The PDK used here is IHP SG13G2 with a modified .lib file: the timing, capacitance and power values were changed, while the .lef, .gds and wire RC files are unchanged. All results below are for the modified .lib, and differ from what the original PDK gives.

**src/rtl/frag_pkg.sv**
```systemverilog
`default_nettype none
// +----------------------------------------------------------------------+
// | frag_pkg : shared constants and types for the fetch stage            |
// | Revision : 1.0                                                       |
// +----------------------------------------------------------------------+
package frag_pkg;

  localparam logic [31:0] NOP_INSTR = 32'h0000_0013;

  localparam int unsigned HOLD_LOAD_USE = 0;
  localparam int unsigned HOLD_EXT      = 1;
  localparam int unsigned HOLD_START    = 2;

  typedef enum logic [1:0] {
    IDLE  = 2'd0,
    FETCH = 2'd1,
    WAIT  = 2'd2,
    DROP  = 2'd3
  } if_state_t;

endpackage
`default_nettype wire

```
**src/rtl/frag_if_pend_buf.sv**
```systemverilog
`default_nettype none
// +----------------------------------------------------------------------+
// | frag_if_pend_buf : one-entry {pc, instr} buffer for held responses   |
// | Revision : 1.0                                                       |
// +----------------------------------------------------------------------+
module frag_if_pend_buf
  import frag_pkg::*;
#(
  parameter int unsigned XLEN = 32
) (
  input  logic            clk,
  input  logic            rst,
  input  logic            load,
  input  logic            pop,
  input  logic            clear,
  input  logic [XLEN-1:0] load_pc,
  input  logic [31:0]     load_instr,
  output logic            valid,
  output logic [XLEN-1:0] pc,
  output logic [31:0]     instr
);

  logic            valid_q, valid_d;
  logic [XLEN-1:0] pc_q, pc_d;
  logic [31:0]     instr_q, instr_d;

  always_comb begin
    valid_d = valid_q;
    pc_d    = pc_q;
    instr_d = instr_q;
    if (clear) begin
      valid_d = 1'b0;
    end else if (load) begin
      valid_d = 1'b1;
      pc_d    = load_pc;
      instr_d = load_instr;
    end else if (pop) begin
      valid_d = 1'b0;
    end
  end

  always_ff @(posedge clk) begin
    if (rst) begin
      valid_q <= 1'b0;
      pc_q    <= '0;
      instr_q <= NOP_INSTR;
    end else begin
      valid_q <= valid_d;
      pc_q    <= pc_d;
      instr_q <= instr_d;
    end
  end

  assign valid = valid_q;
  assign pc    = pc_q;
  assign instr = instr_q;

endmodule
`default_nettype wire

```
**src/rtl/frag_if_stage.sv**
```systemverilog
`default_nettype none
// +----------------------------------------------------------------------+
// | frag_if_stage : instruction fetch + IF/ID register                   |
// | Optional bubble counter port enabled by FRAG_IF_PERF_EN              |
// | Revision : 1.0                                                       |
// +----------------------------------------------------------------------+
module frag_if_stage
  import frag_pkg::*;
#(
  parameter int unsigned     XLEN     = 32,
  parameter logic [XLEN-1:0] RESET_PC = '0,
  parameter int unsigned     PC_STEP  = 4
) (
  input  logic            sys_clk,
  input  logic            sys_rst,
  input  logic [2:0]      flag_hold,
  input  logic            flag_flush,
  input  logic [XLEN-1:0] jb_target,
  output logic            imem_req_valid,
  input  logic            imem_req_ready,
  output logic [XLEN-1:0] imem_addr,
  input  logic            imem_rsp_valid,
  input  logic [31:0]     imem_rdata,
  output logic            id_valid,
  output logic [XLEN-1:0] id_pc,
  output logic [31:0]     id_instr
`ifdef FRAG_IF_PERF_EN
  ,
  output logic [31:0]     perf_bubble_cnt
`endif
);

  localparam logic [XLEN-1:0] STEP = XLEN'(PC_STEP);

  if_state_t       state_q, state_d;
  logic [XLEN-1:0] pc_q, pc_d;
  logic [XLEN-1:0] req_pc_q, req_pc_d;
  logic            id_valid_q, id_valid_d;
  logic [XLEN-1:0] id_pc_q, id_pc_d;
  logic [31:0]     id_instr_q, id_instr_d;

  logic            hold_any, accept, rsp_in_wait;
  logic            pend_load, pend_pop, pend_clear, pend_valid;
  logic [XLEN-1:0] pend_pc;
  logic [31:0]     pend_instr;

  frag_if_pend_buf #(.XLEN(XLEN)) u_pend (
    .clk       (sys_clk),
    .rst       (sys_rst),
    .load      (pend_load),
    .pop       (pend_pop),
    .clear     (pend_clear),
    .load_pc   (req_pc_q),
    .load_instr(imem_rdata),
    .valid     (pend_valid),
    .pc        (pend_pc),
    .instr     (pend_instr)
  );

  always_comb begin
    hold_any       = |flag_hold;
    imem_req_valid = (state_q == FETCH) & ~pend_valid & ~flag_hold[HOLD_START];
    imem_addr      = pc_q;
    accept         = imem_req_valid & imem_req_ready;
    rsp_in_wait    = (state_q == WAIT) & imem_rsp_valid;

    state_d    = state_q;
    pc_d       = pc_q;
    req_pc_d   = req_pc_q;
    id_valid_d = id_valid_q;
    id_pc_d    = id_pc_q;
    id_instr_d = id_instr_q;
    pend_load  = 1'b0;
    pend_pop   = 1'b0;
    pend_clear = 1'b0;

    if (accept) begin
      req_pc_d = pc_q;
      pc_d     = pc_q + STEP;
    end

    unique case (state_q)
      IDLE:    if (!flag_hold[HOLD_START]) state_d = FETCH;
      FETCH:   if (accept) state_d = WAIT;
               else if (flag_hold[HOLD_START]) state_d = IDLE;
      WAIT:    if (imem_rsp_valid) state_d = FETCH;
      DROP:    if (imem_rsp_valid) state_d = FETCH;
      default: state_d = IDLE;
    endcase

    if (flag_flush) begin
      id_valid_d = 1'b0;
      id_instr_d = NOP_INSTR;
      pend_clear = 1'b1;
      pc_d       = jb_target;
      // A stale response still in flight must be swallowed before refetching;
      // once it has arrived (even in DROP) nothing is outstanding any more.
      unique case (state_q)
        IDLE:    state_d = IDLE;
        FETCH:   state_d = accept ? DROP : FETCH;
        WAIT:    state_d = imem_rsp_valid ? FETCH : DROP;
        DROP:    state_d = imem_rsp_valid ? FETCH : DROP;
        default: state_d = IDLE;
      endcase
    end else if (!hold_any) begin
      if (pend_valid) begin
        id_valid_d = 1'b1;
        id_pc_d    = pend_pc;
        id_instr_d = pend_instr;
        pend_pop   = 1'b1;
      end else if (rsp_in_wait) begin
        id_valid_d = 1'b1;
        id_pc_d    = req_pc_q;
        id_instr_d = imem_rdata;
      end else begin
        id_valid_d = 1'b0;
        id_instr_d = NOP_INSTR;
      end
    end else if (rsp_in_wait) begin
      pend_load = 1'b1;
    end
  end

  always_ff @(posedge sys_clk) begin
    if (sys_rst) begin
      state_q    <= IDLE;
      pc_q       <= RESET_PC;
      req_pc_q   <= '0;
      id_valid_q <= 1'b0;
      id_pc_q    <= '0;
      id_instr_q <= NOP_INSTR;
    end else begin
      state_q    <= state_d;
      pc_q       <= pc_d;
      req_pc_q   <= req_pc_d;
      id_valid_q <= id_valid_d;
      id_pc_q    <= id_pc_d;
      id_instr_q <= id_instr_d;
    end
  end

  assign id_valid = id_valid_q;
  assign id_pc    = id_pc_q;
  assign id_instr = id_instr_q;

`ifdef FRAG_IF_PERF_EN
  logic [31:0] bubble_cnt_q, bubble_cnt_d;
  logic        bubble_load;

  always_comb begin
    bubble_load  = flag_flush | (~hold_any & ~pend_valid & ~rsp_in_wait);
    bubble_cnt_d = bubble_cnt_q;
    if (!flag_hold[HOLD_START] && bubble_load) bubble_cnt_d = bubble_cnt_q + 32'd1;
  end

  always_ff @(posedge sys_clk) begin
    if (sys_rst) bubble_cnt_q <= '0;
    else         bubble_cnt_q <= bubble_cnt_d;
  end

  assign perf_bubble_cnt = bubble_cnt_q;
`endif

endmodule
`default_nettype wire

```
**config.mk**
```make
export PLATFORM = ihp-sg13g2
export DESIGN_NAME = frag_if_stage
export DESIGN_NICKNAME = d
export VERILOG_FILES = /design/src/rtl/frag_pkg.sv /design/src/rtl/frag_if_pend_buf.sv /design/src/rtl/frag_if_stage.sv
export SDC_FILE = /design/constraint.sdc
export NUM_CORES = 1
export LEC_CHECK = 0
export ABC_CLOCK_PERIOD_IN_PS = 3500
export BUFFER_PORTS_ARGS = -buffer_cell sg13g2_buf_2
export CORE_MARGIN = 18
export CORE_UTILIZATION = 45
export CTS_BUF_LIST = sg13g2_buf_4
export CTS_CLUSTER_DIAMETER = 200
export DETAILED_ROUTE_END_ITERATION = 12
export LIB_FILES = /design/modified/sg13g2_stdcell_typ_1p20V_25C.lib
export PLACE_DENSITY_LB_ADDON = 0.2
export SETUP_SLACK_MARGIN = 0.4
export SYNTH_ARGS = -nofsm -noshare
export SYNTH_HDL_FRONTEND = slang
export SYNTH_SLANG_ARGS = --single-unit
```
**constraint.sdc**
```tcl
create_clock -name sys_clk -period 3.5 [get_ports sys_clk]
set_clock_uncertainty 0.15 [all_clocks]
set_input_delay 0.175 -clock sys_clk [delete_from_list [all_inputs] [get_ports sys_clk]]
set_output_delay 0.175 -clock sys_clk [all_outputs]
set_load 0.05 [all_outputs]
```
**ihp-sg13g2_excerpts/config.mk**
```make
# From ihp-sg13g2/config.mk (excerpt)
# The design's config.mk overrides what is set with ?=.
export DONT_USE_CELLS += \
sg13g2_lgcp_1 \
sg13g2_sighold \
sg13g2_slgcp_1 \
sg13g2_dfrbp_2
export MIN_ROUTING_LAYER    ?= Metal2
export MAX_ROUTING_LAYER    ?= Metal5
```
**ihp-sg13g2_excerpts/tech.lef**
```lef
# From ihp-sg13g2/lef/sg13g2_tech.lef (excerpt)
LAYER Metal2
  TYPE ROUTING ;
  DIRECTION VERTICAL ;
  PITCH 0.48 ;
  WIDTH 0.20 ;
END Metal2
LAYER Metal3
  TYPE ROUTING ;
  DIRECTION HORIZONTAL ;
  PITCH 0.42 ;
  WIDTH 0.20 ;
END Metal3
LAYER Metal4
  TYPE ROUTING ;
  DIRECTION VERTICAL ;
  PITCH 0.48 ;
  WIDTH 0.20 ;
END Metal4
LAYER Metal5
  TYPE ROUTING ;
  DIRECTION HORIZONTAL ;
  PITCH 0.42 ;
  WIDTH 0.20 ;
END Metal5
# From ihp-sg13g2/lef/sg13g2_stdcell.lef (excerpt)
SITE CoreSite
  CLASS CORE ;
  SIZE 0.48 BY 3.78 ;
END CoreSite
```
**ihp-sg13g2_excerpts/setRC.tcl**
```tcl
# From ihp-sg13g2/setRC.tcl (excerpt)
# Resistance in kohm and capacitance in pF, per um of wire. Final timing uses extracted values instead.
set_layer_rc -layer Metal2 -resistance 2.53519E-03 -capacitance 1.69121E-04
set_layer_rc -layer Metal3 -resistance 1.54329E-03 -capacitance 1.82832E-04
set_layer_rc -layer Metal4 -resistance 6.31424E-04 -capacitance 1.66454E-04
set_layer_rc -layer Metal5 -resistance 6.84051E-04 -capacitance 8.57431E-05
set_wire_rc -signal -resistance 2.07259E-03 -capacitance 1.73072E-04
set_wire_rc -clock -resistance 2.48603E-03 -capacitance 1.44812E-04
```
**ihp-sg13g2_excerpts/modified/cells.lib**
```liberty
/* modified .lib (not the original values) */
/* An excerpt, not the whole library; the values are the modified ones that the flow read. Cells:
   for some kinds of gate, the type with the most instances after synthesis (run 1). Some cells of
   the worst setup path after synthesis (run 1) are included. Delay tables are given for some arcs
   of that path, cut to the rows and columns near its slews and loads. The other tables are samples,
   cut to their first index points. Other cells, attributes and tables are omitted. */
/* /design/modified/sg13g2_stdcell_typ_1p20V_25C.lib (modified) */
library (sg13g2_stdcell_typ_1p20V_25C) {
  delay_model : table_lookup;
  capacitive_load_unit (1,pf);
  leakage_power_unit : "1pW";
  time_unit : "1ns";
  voltage_unit : "1V";
  nom_voltage : 1.2;
  power_lut_template (POWER_7x7ds1) {
    variable_1 : input_transition_time;
    variable_2 : total_output_net_capacitance;
  }
  lu_table_template (TIMING_DELAY_7x7ds1) {
    variable_1 : input_net_transition;
    variable_2 : total_output_net_capacitance;
  }
  power_lut_template (passive_POWER_7x1ds1) {
    variable_1 : input_transition_time;
  }
  cell (sg13g2_a21oi_1) {
    area : 9.072;
    cell_leakage_power : 164.847;
    pin (Y) {
      direction : "output";
      function : "!((A1*A2)+B1)";
      max_capacitance : 0.3;
      timing () {
        related_pin : "A1";
        timing_sense : negative_unate;
        timing_type : combinational;
        cell_rise (TIMING_DELAY_7x7ds1) {
          index_1 ("0.0186, 0.0966, 0.174");
          index_2 ("0.001, 0.0234, 0.039");
          values ( \
            "0.045972, 0.175129, 0.263361", \
            "0.0711948, 0.206939, 0.295587", \
            "0.0850019, 0.233683, 0.323459" \
          );
        }
      }
      internal_power () {
        related_pin : "B1";
        rise_power (POWER_7x7ds1) {
          index_1 ("0.0186, 0.0966, 0.174");
          index_2 ("0.001, 0.0234");
          values ( \
            "0.00231502, 0.00277691", \
            "0.00225366, 0.00252001", \
            "0.00241263, 0.00244099" \
          );
        }
      }
    }
    pin (A1) {
      direction : "input";
      capacitance : 0.00400851;
    }
    pin (A2) {
      direction : "input";
      capacitance : 0.00405582;
    }
    pin (B1) {
      direction : "input";
      capacitance : 0.00382813;
    }
  }
  cell (sg13g2_and2_2) {
    area : 10.8864;
    pin (X) {
      direction : "output";
      function : "(A*B)";
      max_capacitance : 0.6;
      timing () {
        related_pin : "A";
        timing_sense : positive_unate;
        timing_type : combinational;
        cell_rise (TIMING_DELAY_7x7ds1) {
          index_1 ("0.3294, 0.6408, 1.263");
          index_2 ("0.001, 0.0468, 0.078");
          values ( \
            "0.218939, 0.320232, 0.37262", \
            "0.282252, 0.39406, 0.446616", \
            "0.36773, 0.499, 0.554216" \
          );
        }
      }
    }
    pin (A) {
      direction : "input";
      capacitance : 0.00294482;
    }
    pin (B) {
      direction : "input";
      capacitance : 0.00296174;
    }
  }
  cell (sg13g2_and4_1) {
    area : 14.5152;
    cell_leakage_power : 212.673;
    pin (X) {
      direction : "output";
      function : "(A*B*C*D)";
      max_capacitance : 0.3;
    }
    pin (A) {
      direction : "input";
      capacitance : 0.00274893;
    }
    pin (B) {
      direction : "input";
      capacitance : 0.00289512;
    }
    pin (C) {
      direction : "input";
      capacitance : 0.00288978;
    }
    pin (D) {
      direction : "input";
      capacitance : 0.00289901;
    }
  }
  cell (sg13g2_buf_1) {
    area : 7.2576;
    cell_leakage_power : 279.102;
    pin (X) {
      direction : "output";
      function : "A";
      max_capacitance : 0.3;
    }
    pin (A) {
      direction : "input";
      capacitance : 0.0028066;
    }
  }
  cell (sg13g2_buf_2) {
    area : 9.072;
    pin (X) {
      direction : "output";
      function : "A";
      max_capacitance : 0.6;
      timing () {
        related_pin : "A";
        timing_sense : positive_unate;
        timing_type : combinational;
        cell_fall (TIMING_DELAY_7x7ds1) {
          index_1 ("0.0966, 0.174");
          index_2 ("0.001, 0.0468");
          values ( \
            "0.0895424, 0.147337", \
            "0.111487, 0.171034" \
          );
        }
      }
    }
    pin (A) {
      direction : "input";
      capacitance : 0.00324788;
    }
  }
  cell (sg13g2_dfrbpq_1) {
    area : 48.9888;
    cell_leakage_power : 816.826;
    pin (Q) {
      direction : "output";
      function : "IQ";
      max_capacitance : 0.3;
      timing () {
        related_pin : "CLK";
        timing_sense : non_unate;
        timing_type : rising_edge;
        cell_rise (TIMING_DELAY_7x7ds1) {
          index_1 ("0.0186, 0.0966");
          index_2 ("0.039, 0.0648, 0.108");
          values ( \
            "0.365523, 0.464704, 0.629672", \
            "0.418325, 0.517011, 0.682088" \
          );
        }
      }
    }
    pin (CLK) {
      direction : "input";
      capacitance : 0.00365598;
      internal_power () {
        rise_power (passive_POWER_7x1ds1) {
          index_1 ("0.0186, 0.0966");
          values ( \
            "0.0164597, 0.0158841" \
          );
        }
      }
    }
    pin (D) {
      direction : "input";
      capacitance : 0.0018739;
    }
    pin (RESET_B) {
      direction : "input";
      capacitance : 0.00671439;
    }
    ff (IQ,IQN) {
      clear : "RESET_B'";
      clocked_on : "CLK";
      next_state : "D";
    }
  }
  cell (sg13g2_inv_1) {
    area : 5.4432;
    cell_leakage_power : 119.706;
    pin (Y) {
      direction : "output";
      function : "!(A)";
      max_capacitance : 0.3;
      timing () {
        related_pin : "A";
        timing_sense : negative_unate;
        timing_type : combinational;
        cell_rise (TIMING_DELAY_7x7ds1) {
          index_1 ("0.0186, 0.0966");
          index_2 ("0.001, 0.0234, 0.039");
          values ( \
            "0.0189195, 0.0781051, 0.117886", \
            "0.0366467, 0.117189, 0.158555" \
          );
        }
      }
    }
    pin (A) {
      direction : "input";
      capacitance : 0.00338359;
    }
  }
  cell (sg13g2_mux2_1) {
    area : 18.144;
    cell_leakage_power : 443.41;
    pin (X) {
      direction : "output";
      function : "(!S*A0)+(S*A1)";
      max_capacitance : 0.3;
      timing () {
        related_pin : "A0";
        timing_sense : positive_unate;
        timing_type : combinational;
        cell_rise (TIMING_DELAY_7x7ds1) {
          index_1 ("0.0186, 0.0966");
          index_2 ("0.001, 0.0234, 0.039");
          values ( \
            "0.0886492, 0.167891, 0.2177", \
            "0.128499, 0.208114, 0.258031" \
          );
        }
      }
    }
    pin (A0) {
      direction : "input";
      capacitance : 0.00261372;
    }
    pin (A1) {
      direction : "input";
      capacitance : 0.00271153;
    }
    pin (S) {
      direction : "input";
      capacitance : 0.00474729;
    }
  }
  cell (sg13g2_nand2_1) {
    area : 7.2576;
    cell_leakage_power : 147.055;
    pin (Y) {
      direction : "output";
      function : "!(A*B)";
      max_capacitance : 0.3;
      internal_power () {
        related_pin : "B";
        rise_power (POWER_7x7ds1) {
          index_1 ("0.0186, 0.0966");
          index_2 ("0.001, 0.0234, 0.039");
          values ( \
            "0.00234014, 0.00251714, 0.00248753", \
            "0.00215713, 0.00235383, 0.00236007" \
          );
        }
      }
    }
    pin (A) {
      direction : "input";
      capacitance : 0.00366513;
    }
    pin (B) {
      direction : "input";
      capacitance : 0.00378221;
    }
  }
  cell (sg13g2_nand4_1) {
    area : 10.8864;
    pin (Y) {
      direction : "output";
      function : "!(A*B*C*D)";
      max_capacitance : 0.3;
      timing () {
        related_pin : "D";
        timing_sense : negative_unate;
        timing_type : combinational;
        cell_fall (TIMING_DELAY_7x7ds1) {
          index_1 ("0.0186, 0.0966");
          index_2 ("0.001, 0.0234");
          values ( \
            "0.108673, 0.341766", \
            "0.14252, 0.37988" \
          );
        }
      }
    }
    pin (A) {
      direction : "input";
      capacitance : 0.00364621;
    }
    pin (B) {
      direction : "input";
      capacitance : 0.00382313;
    }
    pin (C) {
      direction : "input";
      capacitance : 0.00384692;
    }
    pin (D) {
      direction : "input";
      capacitance : 0.00380916;
    }
  }
  cell (sg13g2_nor2_1) {
    area : 7.2576;
    cell_leakage_power : 119.41;
    pin (Y) {
      direction : "output";
      function : "!(A+B)";
      max_capacitance : 0.3;
    }
    pin (A) {
      direction : "input";
      capacitance : 0.00367922;
    }
    pin (B) {
      direction : "input";
      capacitance : 0.00353206;
    }
  }
  cell (sg13g2_nor4_2) {
    area : 21.7728;
    pin (Y) {
      direction : "output";
      function : "!(A+B+C+D)";
      max_capacitance : 0.6;
      timing () {
        related_pin : "B";
        timing_sense : negative_unate;
        timing_type : combinational;
        cell_rise (TIMING_DELAY_7x7ds1) {
          index_1 ("0.0186, 0.0966, 0.174");
          index_2 ("0.001, 0.0468");
          values ( \
            "0.0925697, 0.331652", \
            "0.114642, 0.35488", \
            "0.129007, 0.373354" \
          );
        }
      }
    }
    pin (A) {
      direction : "input";
      capacitance : 0.00696824;
    }
    pin (B) {
      direction : "input";
      capacitance : 0.00691776;
    }
    pin (C) {
      direction : "input";
      capacitance : 0.00686319;
    }
    pin (D) {
      direction : "input";
      capacitance : 0.0066961;
    }
  }
  cell (sg13g2_o21ai_1) {
    area : 9.072;
    cell_leakage_power : 149.435;
    pin (Y) {
      direction : "output";
      function : "!((A1+A2)*B1)";
      max_capacitance : 0.3;
      timing () {
        related_pin : "A1";
        timing_sense : negative_unate;
        timing_type : combinational;
        cell_rise (TIMING_DELAY_7x7ds1) {
          index_1 ("0.0186, 0.0966, 0.174");
          index_2 ("0.001, 0.0234, 0.039");
          values ( \
            "0.0534732, 0.178902, 0.264787", \
            "0.0762786, 0.204826, 0.290938", \
            "0.0911072, 0.227012, 0.313439" \
          );
        }
      }
    }
    pin (A1) {
      direction : "input";
      capacitance : 0.00313554;
    }
    pin (A2) {
      direction : "input";
      capacitance : 0.00310676;
    }
    pin (B1) {
      direction : "input";
      capacitance : 0.00298496;
    }
  }
  cell (sg13g2_or2_1) {
    area : 9.072;
    cell_leakage_power : 167.747;
    pin (X) {
      direction : "output";
      function : "(A+B)";
      max_capacitance : 0.3;
      timing () {
        related_pin : "A";
        timing_sense : positive_unate;
        timing_type : combinational;
        cell_rise (TIMING_DELAY_7x7ds1) {
          index_1 ("0.0186, 0.0966");
          index_2 ("0.001, 0.0234");
          values ( \
            "0.0552394, 0.119894", \
            "0.0916598, 0.156827" \
          );
        }
      }
    }
    pin (A) {
      direction : "input";
      capacitance : 0.00222187;
    }
    pin (B) {
      direction : "input";
      capacitance : 0.00206741;
    }
  }
  cell (sg13g2_tiehi) {
    area : 7.2576;
    cell_leakage_power : 146.907;
    pin (L_HI) {
      direction : "output";
      function : "1";
    }
  }
  cell (sg13g2_xnor2_1) {
    area : 14.5152;
    cell_leakage_power : 354.476;
    pin (Y) {
      direction : "output";
      function : "!(A^B)";
      max_capacitance : 0.3;
      timing () {
        related_pin : "A";
        timing_sense : non_unate;
        timing_type : combinational;
        cell_rise (TIMING_DELAY_7x7ds1) {
          index_1 ("0.0186, 0.0966, 0.174");
          index_2 ("0.001, 0.0234, 0.039");
          values ( \
            "0.041885, 0.14354, 0.212787", \
            "0.0630921, 0.168309, 0.237837", \
            "0.0762663, 0.189703, 0.259831" \
          );
        }
      }
    }
    pin (A) {
      direction : "input";
      capacitance : 0.00500339;
    }
    pin (B) {
      direction : "input";
      capacitance : 0.0045286;
    }
  }
}
```
# results with the modified .lib
* After elaboration in Yosys (flattened, before gate mapping)
Index checks and enable logic that the tools add are counted.
Word-level totals: register bits 196, input port bits 72, output and inout bits 98, logic and storage cells 61
Cells by class: add/sub/neg operators 1, eq/ne operators 6, mux-type cells 25, bitwise gates (word level) 9, reduce and logical (&&, ||, !) cells 11
Operators with widths (number):
- $mux W32 | 6
- $add A32 B3 Y32 const B | 1
- $mux W2 | 7
- $pmux W2 S3 | 2
- $mux W1 | 10
- $reduce_and A3 Y1 | 2
- $reduce_bool A2 Y1 | 3
- $reduce_or A2 Y1 | 3
- $not A1 Y1 | 5
- $and A1 B1 Y1 | 4
- $eq A2 B2 Y1 const B | 2
- $ne A4 B4 Y1 const B | 1
- $ne A3 B1 Y1 const B | 1
- $ne A3 B3 Y1 const B | 1
- $reduce_or A3 Y1 | 1
- $eq A2 B1 Y1 const B | 1
- $logic_not A2 Y1 | 1
- $reduce_and A2 Y1 | 1

* Depth between registers and ports, before layout
Gate-level depths: netlist (run 1).
depth after elaboration 7, mapped depth 9, mapped depth without buffers 5

* Cells and area by module
Synthesis (run 1) repeated with hierarchy kept, for this count alone.
Unflattened totals: cell total of the unflattened synthesis 997, area, all modules 18022.4 µm²
Modules (own cells, without submodules):
- frag_if_stage | times used 1, cells each 712, area an instance 11993.2 µm², seq. area each 6417.5 µm²
- frag_if_pend_buf | times used 1, cells each 285, area an instance 6029.3 µm², seq. area each 3184.3 µm²

* Worst setup path before layout (run 1)
No wires, ideal clock.
kind register to register, from register pc_q[10], in the netlist imem_addr[10], to register pc_q[30], in the netlist imem_addr[30], setup time 0.167 ns, arrival time 1.648 ns, data required time 3.183 ns, path slack 1.535 ns, cell stages (with the launch flop) 7, buffers on the path 1, clock period less this slack 1.965 ns, path through dfrbpq_1 -> and2_2 -> nand4_1 -> buf_2 -> nor4_2 -> nand4_1 -> and4_1
On the way: cells in the longest elaborated chain, start to end 3
RTL lines:
- start, declared | RTL line frag_if_stage.sv:36 | logic [XLEN-1:0] pc_q, pc_d;
- start signal, assigned | RTL line frag_if_stage.sv:134 | pc_q <= pc_d;
- $add A32 B3 Y32 | RTL line frag_if_stage.sv:79 | pc_d = pc_q + STEP;
- $mux W32 | RTL line frag_if_stage.sv:77 | if (accept) begin
- $mux W32 | RTL line frag_if_stage.sv:91 | if (flag_flush) begin
No other way between the ends. The select of a mux whose other input is x is not followed. A chain may end at the register's enable or synchronous reset.

* Final worst setup path (run 1)
from register state_q[0], to register pc_q[19], in the netlist imem_addr[19]
On the way: cells in the longest elaborated chain, start to end 5
RTL lines:
- start, declared | RTL line frag_if_stage.sv:35 | if_state_t state_q, state_d;
- start signal, assigned | RTL line frag_if_stage.sv:133 | state_q <= state_d;
- $eq A2 B1 Y1 | RTL line frag_if_stage.sv:62 | imem_req_valid = (state_q == FETCH) & ~pend_valid & ~flag_hold[HOLD_START];
- $and A1 B1 Y1 (2 in a row) | RTL line frag_if_stage.sv:62
- $and A1 B1 Y1 | RTL line frag_if_stage.sv:64 | accept = imem_req_valid & imem_req_ready;
- $reduce_bool A2 Y1 (no source line)
No other way between the ends.

* Use of the excerpt's cells after synthesis (run 1)
Cells by type:
- nand2_1 | number 211, area of all instances 1531.4 µm²
- dfrbpq_1 | number 196, area of all instances 9601.8 µm²
- a21oi_1 | number 128, area of all instances 1161.2 µm²
- nor2_1 | number 100, area of all instances 725.8 µm²
- buf_1 | number 78, area of all instances 566.1 µm²
- mux2_1 | number 61, area of all instances 1106.8 µm²
- o21ai_1 | number 29, area of all instances 263.1 µm²
- xnor2_1 | number 20, area of all instances 290.3 µm²
- inv_1 | number 19, area of all instances 103.4 µm²
- and4_1 | number 9, area of all instances 130.6 µm²
- nand4_1 | number 9, area of all instances 98.0 µm²
- or2_1 | number 7, area of all instances 63.5 µm²
- buf_2 | number 6, area of all instances 54.4 µm²
- nor4_2 | number 1, area of all instances 21.8 µm²
- and2_2 | number 1, area of all instances 10.9 µm²
- tiehi | number 1, area of all instances 7.3 µm²
- other types (15) | number 125, area of all instances 1290.6 µm²
- all cells | number 1001, area of all instances 17026.9 µm²

* Cell delays on the worst setup path before layout (run 1)
No wires, ideal clock.
Start of the path: kind register to register, clock arrival at the launching flip-flop 0.0000 ns
Arcs:
- dfrbpq_1 | arc CLK -> Q, edges rise -> rise, input transition 0.0000 ns, fanout 6, load 0.0684 pF, arc delay 0.4660 ns, output arrival 0.4660 ns
- and2_2 | arc A -> X, edges rise -> rise, input transition 0.3912 ns, fanout 3, load 0.0106 pF, arc delay 0.2531 ns, output arrival 0.7191 ns
- nand4_1 | arc D -> Y, edges rise -> fall, input transition 0.0651 ns, fanout 1, load 0.0032 pF, arc delay 0.1519 ns, output arrival 0.8710 ns
- buf_2 | arc A -> X, edges fall -> fall, input transition 0.1707 ns, fanout 6, load 0.0243 pF, arc delay 0.1408 ns, output arrival 1.0118 ns
- nor4_2 | arc B -> Y, edges fall -> rise, input transition 0.0494 ns, fanout 9, load 0.0330 pF, arc delay 0.2689 ns, output arrival 1.2807 ns
- nand4_1 | arc C -> Y, edges rise -> fall, input transition 0.2928 ns, fanout 1, load 0.0028 pF, arc delay 0.2095 ns, output arrival 1.4902 ns
- and4_1 | arc C -> X, edges fall -> fall, input transition 0.1476 ns, fanout 1, load 0.0019 pF, arc delay 0.1580 ns, output arrival 1.6482 ns
At the end point: arrival time 1.6482 ns, data required time 3.1834 ns, path slack 1.5352 ns

# results with the modified .lib
==> results of run 1 <==
critical path, stage by stage, from the launching register on:
cell and delay (ns):
dfrbpq_1 0.30, nor2b_2 0.15, nand4_1 0.57, nor4_2 0.31, buf_1 0.17, and4_1 0.22, nor4_1 0.04, dlygate4sd3_1 0.35
cell type report:
class | count | area share, %
inverters | 19 | 0.4689
multi-input cells | 700 | 30.25
flip-flops and latches | 196 | 43.53
tie cells | 196 | 6.450
repair buffers | 352 | 15.98
clock inverters | 4 | 0.09872
clock buffers | 49 | 3.225
metal layers:
metal	vias up	wire length (µm)	track usage, %
Metal5	-	0	0
Metal4	0	272	0
Metal3	51	16980	15.29
Metal2	3555	17840	19.95
Metal1	4365	-	-
placed cells by master, fill, tap and decap left out, types with 2 or more instances in the layout:
master         count
mux2_1            61
nand3_1            8
nand4_1            9
buf_2            169
dlygate4sd3_1     73
nor2_1           100
or3_1              2
dfrbpq_1         196
tiehi            196
a22oi_1           32
buf_1            110
nor4_1            15
o21ai_1           29
xnor2_1           20
inv_1             23
or2_1              7
and2_1             5
a21oi_1          128
a21o_1             4
nand2_1          211
nand2b_1           6
a221oi_1           3
nor3_1            42
buf_4             49
nand3b_1           3
and4_1             9
where the power goes:
part | internal, mW | switching (mW) | total (mW)
Sequential | 4.53 | 0.0277 | 4.56
Clock | 0.658 | 0.627 | 1.29
Combinational | 0.150 | 0.169 | 0.319
state kept, by name, indices dropped and copies added (netlist names):
signal	count
u_pend.valid	1
id_instr	32
id_valid	1
imem_addr	32
id_pc	32
state_q	2
u_pend.pc	32
u_pend.instr	32
req_pc_q	32
per-stage QoR:
stage	setup slack, ns	instances	hold slack (ns)	cell area [µm²]	total power, mW
floorplan	1.535	1196	0.1461	18440	4.776
global placement	1.347	1390	0.2212	20130	4.871
detailed placement	1.314	1390	0.2244	20130	4.873
CTS	1.098	1516	0.002723	22060	6.178
global route	0.8980	1516	0.01342	22060	6.300
finish	1.085	1516	0.01868	22060	6.165
worst min-delay path by stage:
stage,from,endpoint,slack [ns],cells after the start
finish,imem_req_ready,state_q[1],0.02,3
global route,imem_req_ready,state_q[1],0.01,3
CTS,imem_req_ready,state_q[1],0.003,3
detailed placement,jb_target[11],imem_addr[11],0.22,3
global placement,jb_target[24],imem_addr[24],0.22,3
floorplan,jb_target[11],imem_addr[11],0.15,2
logic make-up (layout without fill, tap and decap cells):
logic type | count (synthesis) | count (layout) | synth area share (%)
and+or+nand+nor | 423 | 423 | 20.01
AOI/OAI and AO/OA | 196 | 196 | 10.96
DFF | 196 | 196 | 56.39
buffers and inverters | 104 | 424 | 4.390
muxes | 61 | 61 | 6.500
xor gates and xnor gates | 20 | 20 | 1.705
other | 1 | 196 | 0.04262
what timing repair did:
| action | 4_1_cts | 5_1_grt |
|---|---|---|
| hold endpoints to repair | 101 | 0 |
| setup endpoints to repair | 0 | 0 |
| hold buffers | 73 | 0 |
==> results.yml, run 1 <==
pwr:
  p_per_area_nw_per_um2: 279.5
  p_leak_nw: 2556
  max-vdd-ir-drop_uv: 5638
logic_synthesis:
  yosysWarnings: 1
  ys_types: 31
  synth_area_leaders: "dfrbpq_1 (56%), nand2_1 (9.0%), a21oi_1 (6.8%), mux2_1 (6.5%), nor2_1 (4.3%)"
  synth_flop_cell: "dfrbpq_1"
  syn_inst: 1001
  yosysMostFrequentCell: "nand2_1"
  yosysTopAreaCellShare_pct: 56.39
  avgSynthCellArea_um2: 17.01
  synth_top_cells_by_count: "nand2_1 (211), dfrbpq_1 (196), a21oi_1 (128)"
  yosysSeqAreaShare_pct: 56.39
  synthesis.area_um2: 17030
  ys_seq_elements: 196
  yosys.area.top_type: "dfrbpq_1"
die:
  start_util_pct: 45.55
  rows: 51
  die_w_um: 230.5
  taps: 0
  num_io_pins: 170
  dieArea_um2: 53140
  core-area_um2: 37380
  die_h_um: 230.5
clocking:
  clk_pin_slew_worst_paths_ns: 0.05
  cts_buffers: 49
  postCtsSetupBuffers: 0
  clk_latency_ns: 0.38
  cts_sinks: 196
  cts_resized: 0
  clockBufferDepth: 3
  cts_tree: "built"
  ctsHtreeMaxLevel: 5
  clockRootBuffer: "buf_4"
layout:
  multiInputGateArea_um2: 6672
  area.growth.synth_to_final_pct: 29.53
  fin_nets: 1586
  register_area_um2: 9602
  drive_gt1_share_pct: 14.64
  n_antenna_cell: 0
  fin_util_pct: 59.00
  nFillCells: 1980
setup_path:
  cp-startpoint: "state_q[0]"
  rr_worst_depth: 7
  r2r-start: "state_q[0]"
  critPathArrivalTime_ns: 2.49
  critPathCaptureType: "flip-flop"
  rrSetupSlack_ns: 1.08
  cp_max_fo: 8
  start_kind: "flip-flop"
  endpoint: "imem_addr[19]"
  required_ns: 3.58
  crit_type: "reg2reg"
  reg2reg_to: "imem_addr[19]"
routing:
  drt-pass1-iter-count: 4
  wl_per_cell_um: 23.15
  route.vias.total: 7971
  routed_wl_um: 35090
  drt-initial-drc-count: 371
  via_per_inst: 5.258
  ant_nets: 0
  drc_errors: 0
sta:
  max_freq_ghz: 0.4141
  post-route-min-period_ns: 2.415
  post-route-period-util_pct: 69.00
  fin_tns_setup_ns: 0
  tightest_slew_ns: 0.6411
  setup_viol: 0
  slew_viol_final: 0
  hold_viol_final: 0
  relSlewSlack_pct: 74.43
  rsz0062_at_grt: "no"
  drv_fanout: 1
global_route:
  grt_max_degree: 17
  first_global_vias: 8524
  gr-total-overflow: 0
  antenna_found_initial: 0
  track_usage_pct: 8.698
  grt_pass1_wl_um: 55440
place:
  hpwl_um: 27200
  port_buffers: 169
  place_congestion: 0.5258
run:
  maxCapViolations: 0
status:
  status: "finished, violations left"
  failed_checks: "fanout limit"
min_path:
  min_path_type: "in2reg"
Power figures use the tool's default switching activity.
==> run 2: changes to the inputs <==
--- a/config.mk
+++ b/config.mk
@@ -5,7 +5,7 @@
 export SDC_FILE = /design/constraint.sdc
 export NUM_CORES = 1
 export LEC_CHECK = 0
-export ABC_CLOCK_PERIOD_IN_PS = 3500
+export ABC_CLOCK_PERIOD_IN_PS = 2100
 export BUFFER_PORTS_ARGS = -buffer_cell sg13g2_buf_2
 export CORE_MARGIN = 18
 export CORE_UTILIZATION = 45
==> constraint.sdc (replaced) <==
create_clock -name sys_clk -period 2.1 [get_ports sys_clk]
set_clock_uncertainty 0.15 [all_clocks]
set_input_delay 0.105 -clock sys_clk [delete_from_list [all_inputs] [get_ports sys_clk]]
set_output_delay 0.105 -clock sys_clk [all_outputs]
set_load 0.05 [all_outputs]
# results with the modified .lib
==> results.yml, run 2 (same netlist as run 1, synthesis figures left out) <==
clocking:
  clk_latency_ns: 0.39
  cts_sinks: 196
  clockRootBuffer: "buf_4"
  clockBufferDepth: 3
  ctsHtreeMaxLevel: 5
  clk_pin_slew_worst_paths_ns: 0.05
  cts_tree: "built"
  cts_buffers: 49
sta:
  relSlewSlack_pct: 87.38
  max_freq_ghz: 0.6103
  fin_ws_ns: 0.4615
  slew_viol_final: 0
  fin_tns_setup_ns: 0
  hold_viol_final: 0
  post-route-min-period_ns: 1.639
  rsz0062_at_grt: "yes"
  tightest_slew_ns: 0.3163
  setup_viol: 0
  post-route-period-util_pct: 78.03
  drv_fanout: 1
routing:
  drt-pass1-iter-count: 4
  routed_wl_um: 36310
  ant_nets: 0
  route.vias.total: 8225
  drt-initial-drc-count: 395
  via_per_inst: 5.279
  wl_per_cell_um: 23.30
  drc_errors: 0
global_route:
  track_usage_pct: 9.034
  antenna_found_initial: 0
  grt_use_metal2_pct: 21.05
  gr-total-overflow: 0
  grt_use_metal3_pct: 15.63
  first_global_vias: 8779
  grt_max_degree: 17
  grt_pass1_wl_um: 57340
  gr-max-usage-layer: "Metal2"
  metal4_usage_pct: 0
min_path:
  min_path_type: "in2reg"
  worstHoldEndpoint: "state_q[0]"
  holdCritStartpoint: "flag_hold[2]"
  hold_depth: 5
setup_path:
  cp_max_fo: 8
  critPathArrivalTime_ns: 1.70
  critPathCaptureType: "flip-flop"
  start_kind: "flip-flop"
  required_ns: 2.16
  rr_worst_depth: 9
  reg2reg_to: "imem_addr[19]"
  r2r-start: "state_q[0]"
  crit_type: "reg2reg"
  rrSetupSlack_ns: 0.46
layout:
  stdcell_area_um2: 22630
  final_cells: 1558
  final_common_cell: "nand2_1"
  area.growth.synth_to_final_pct: 32.90
  drive_gt1_share_pct: 18.68
  n_antenna_cell: 0
  mostFrequentLayoutCells: "nand2_1 (210), tiehi (196), buf_2 (190)"
  fin_nets: 1628
place:
  place_congestion: 0.5324
  port_buffers: 169
  place_inst: 1401
  hpwl_um: 27560
  pre_cts_ws_ns: 0.2836
  placed_cell_area_um2: 20300
pwr:
  max-vdd-ir-drop_uv: 9941
  p_per_area_nw_per_um2: 455.8
  power.total_mw: 10.31
  p_leak_nw: 2446
die:
  start_util_pct: 45.55
  rows: 51
  core-area_um2: 37380
  die_h_um: 230.5
  taps: 0
  die_w_um: 230.5
  num_io_pins: 170
  dieArea_um2: 53140
run:
  maxCapViolations: 0
status:
  status: "finished, violations left"
  failed_checks: "fanout limit"
## run 2: cell types whose count changed in the layout (fill, tap and decap cells not counted), moves of 2 or more
cell,before,now
nor3_2,0,2
nor4_1,15,11
nor4_2,1,5
dfrbpq_1,196,174
and4_1,9,7
dlygate4sd3_1,73,75
nor3_1,42,40
buf_4,49,63
buf_1,110,115
buf_2,169,190
dfrbpq_2,0,22
and4_2,0,2
## run 2: critical path, cell delays in order (launching register included)
cell and delay (ns):
dfrbpq_2 0.28, nor2b_2 0.12, nand4_1 0.16, buf_2 0.13
buf_1 0.08, nor4_2 0.12, buf_4 0.14, buf_1 0.07
a21oi_1 0.08, nor4_2 0.12
## run 2: metal layers
metal | share of wire (%) | vias up | routed length [µm]
Metal1 | - | 4459 | -
Metal2 | 50 | 3661 | 18210
Metal4 | 1.7 | 2 | 632
Metal5 | 0.030 | - | 11
Metal3 | 48 | 103 | 17450
## run 2: final cells by class
cell class	instances	area (µm²)
fill	2025	14750
sequential	196	9642
multi-input combinational	700	6744
timing repair buffer	394	3986
tie	196	1422
clock buffer	49	711.2
inverter	19	103.4
clock inverter	4	21.77
## run 2: worst max path at each step
| stage | start | endpoint | slack, ns | cells after the start |
|---|---|---|---|---|
| final | state_q[0] | imem_addr[19] | 0.46 | 9 |
| after global routing | imem_addr[14] | imem_addr[29] | 0.36 | 6 |
| after CTS | imem_addr[10] | imem_addr[22] | 0.41 | 8 |
| after floorplan | imem_addr[10] | imem_addr[30] | 0.32 | 6 |
| after global placement | state_q[1] | u_pend.instr[26] | 0.32 | 7 |
| after detailed placement | state_q[1] | id_instr[25] | 0.28 | 7 |
## run 2: through the flow
step,hold WS [ns],util [%]
floorplan,0.07614,-
global placement,0.1530,54.30
detailed placement,0.1555,54.30
CTS,0.005688,59.84
global route,0.002214,60.54
finish,0.03080,60.54
## run 2: timing repair
action | in CTS | in global routing
resized for setup | 9 | 32
pin swaps | 4 | 8
hold buffers | 75 | 0
endpoints found under the setup margin | 118 | 95
setup buffers | 11 | 18
endpoints found under the hold margin | 113 | 0
## run 2: power by group
part           internal, mW  total, mW  switching (mW)
Clock                  1.10       2.16            1.06
Sequential             7.56       7.61          0.0423
Combinational         0.260      0.553           0.293
Total                  8.92       10.3            1.39
==> run 3: changes to the inputs <==
--- a/config.mk
+++ b/config.mk
@@ -5,7 +5,7 @@
 export SDC_FILE = /design/constraint.sdc
 export NUM_CORES = 1
 export LEC_CHECK = 0
-export ABC_CLOCK_PERIOD_IN_PS = 2100
+export ABC_CLOCK_PERIOD_IN_PS = 1700
 export BUFFER_PORTS_ARGS = -buffer_cell sg13g2_buf_2
 export CORE_MARGIN = 18
 export CORE_UTILIZATION = 45
==> constraint.sdc (replaced) <==
create_clock -name sys_clk -period 1.7 [get_ports sys_clk]
set_clock_uncertainty 0.15 [all_clocks]
set_input_delay 0.085 -clock sys_clk [delete_from_list [all_inputs] [get_ports sys_clk]]
set_output_delay 0.085 -clock sys_clk [all_outputs]
set_load 0.05 [all_outputs]
# results with the modified .lib
==> results.yml, run 3 (same netlist as run 1, synthesis figures left out) <==
global_route:
  track_usage_pct: 10.15
  gr-total-overflow: 0
  first_global_vias: 9390
  grt_max_degree: 17
  grt_pass1_wl_um: 64660
  antenna_found_initial: 0
routing:
  ant_nets: 0
  drt-pass1-iter-count: 5
  drc_errors: 0
  via_per_inst: 5.466
  route.vias.total: 9025
  routed_wl_um: 42920
  drt-initial-drc-count: 528
  wl_per_cell_um: 26.00
pwr:
  p_per_area_nw_per_um2: 469.6
  max-vdd-ir-drop_uv: 6707
  p_leak_nw: 2050
  power.total_mw: 12.90
die:
  taps: 0
  rows: 51
  num_io_pins: 170
  core-area_um2: 37380
  die_w_um: 230.5
  start_util_pct: 45.55
  die_h_um: 230.5
  dieArea_um2: 53140
setup_path:
  rr_worst_depth: 8
  cp_max_fo: 8
  cp_common_cell: "buf_8"
  reg2reg_to: "imem_addr[6]"
  crit_slowest_cell: "dfrbpq_2"
  required_ns: 1.73
  critPathArrivalTime_ns: 1.64
  crit_type: "reg2reg"
  start_kind: "flip-flop"
  worst-path-buf-inv: 3
  crit_chain: "nor2_2 -> nand4_1 -> buf_2 -> buf_8 -> buf_8 -> nor3_2 -> a21oi_2 -> a221oi_1"
  rrSetupSlack_ns: 0.09
  max_stage_delay_ns: 0.28
  crit_family: "simple AND/OR/NAND/NOR gates"
  r2r-start: "state_q[1]"
  critPathCaptureType: "flip-flop"
  cp-startpoint: "state_q[1]"
sta:
  hold_viol_final: 0
  max_freq_ghz: 0.6230
  post-route-min-period_ns: 1.605
  setup_viol: 0
  drv_fanout: 1
  relSlewSlack_pct: 89.84
  slew_viol_final: 0
  fin_ws_ns: 0.09485
  rsz0062_at_grt: "yes"
  tightest_slew_ns: 0.2548
  post-route-period-util_pct: 94.42
min_path:
  holdCritStartpoint: "flag_flush"
  hold_depth: 7
  min_path_type: "in2reg"
  worstHoldEndpoint: "u_pend.instr[22]"
layout:
  mostFrequentLayoutCells: "buf_2 (197), tiehi (196), dfrbpq_1 (175)"
  n_antenna_cell: 0
  stdcell_area_um2: 27480
  fin_util_pct: 73.51
  nFillCells: 1524
  final_common_cell: "buf_2"
  fin_nets: 1717
  area.growth.synth_to_final_pct: 61.39
  drive_gt1_share_pct: 42.70
clocking:
  ctsHtreeMaxLevel: 5
  clk_pin_slew_worst_paths_ns: 0.05
  clockRootBuffer: "buf_4"
  cts_tree: "built"
  cts_sinks: 196
  clockBufferDepth: 3
  clk_latency_ns: 0.39
  cts_buffers: 49
run:
  maxCapViolations: 0
status:
  status: "finished, violations left"
  failed_checks: "fanout limit"
place:
  place_congestion: 0.5268
  placed_cell_area_um2: 20850
  port_buffers: 169
  hpwl_um: 28210
  pre_cts_ws_ns: 0.001970
[run 3: worst min-delay path: cells and delay by family]
kind | cells | cell delay, ns
simple gates | 2 | 0.08
buf+inv | 4 | 0.31
compound gates | 1 | 0.05
[run 3: layout make-up]
| cell class | count | area (µm²) | share of cell area, % |
|---|---|---|---|
| clock buffer | 49 | 711.2 | 2.588 |
| multi-input combinational | 700 | 8129 | 29.58 |
| clock inverter | 8 | 43.55 | 0.1585 |
| sequential | 196 | 9640 | 35.08 |
| tie | 196 | 1422 | 5.176 |
| inverter | 19 | 103.4 | 0.3763 |
| timing repair buffer | 483 | 7432 | 27.04 |
[run 3: worst max path at each step]
stage | to | slack (ns) | cells after the start
CTS | imem_addr[29] | 0.16 | 7
finish | imem_addr[6] | 0.09 | 8
global route | imem_addr[6] | 0.03 | 8
global placement | imem_addr[23] | 0.06 | 7
floorplan | imem_addr[30] | -0.08 | 6
detailed placement | imem_addr[23] | 0.002 | 7
[run 3: repair_timing]
item | 4_1_cts | 5_1_grt
cloned | 0 | 0
pin swaps | 179 | 127
setup endpoints to repair | 192 | 202
resized for setup | 414 | 142
endpoints found under the hold margin | 124 | 0
hold buffers | 77 | 0
setup buffers | 54 | 25
[run 3: stage by stage]
step           instances  setup TNS, ns  hold WS [ns]
4_1_cts             1626              0      0.004670
5_1_grt             1651              0       0.03476
3_5_place_dp        1438              0        0.1293
3_3_place_gp        1438              0        0.1348
2_1_floorplan       1196        -0.1671       0.05614
6_report            1651              0       0.04533
[run 3: per-layer routing]
| layer | vias to the layer above | routed length [µm] | GRT usage [%] |
|---|---|---|---|
| Metal1 | 4661 | - | - |
| Metal3 | 247 | 18340 | 15.93 |
| Metal4 | 2 | 1474 | 0.1057 |
| Metal2 | 4115 | 23100 | 25.61 |
| Metal5 | - | 7 | 0 |
[run 3: report_power, final]
part,switching (mW),internal (mW)
logic,0.446,0.395
clock network,1.32,1.36
registers,0.0329,9.34
total,1.80,11.1
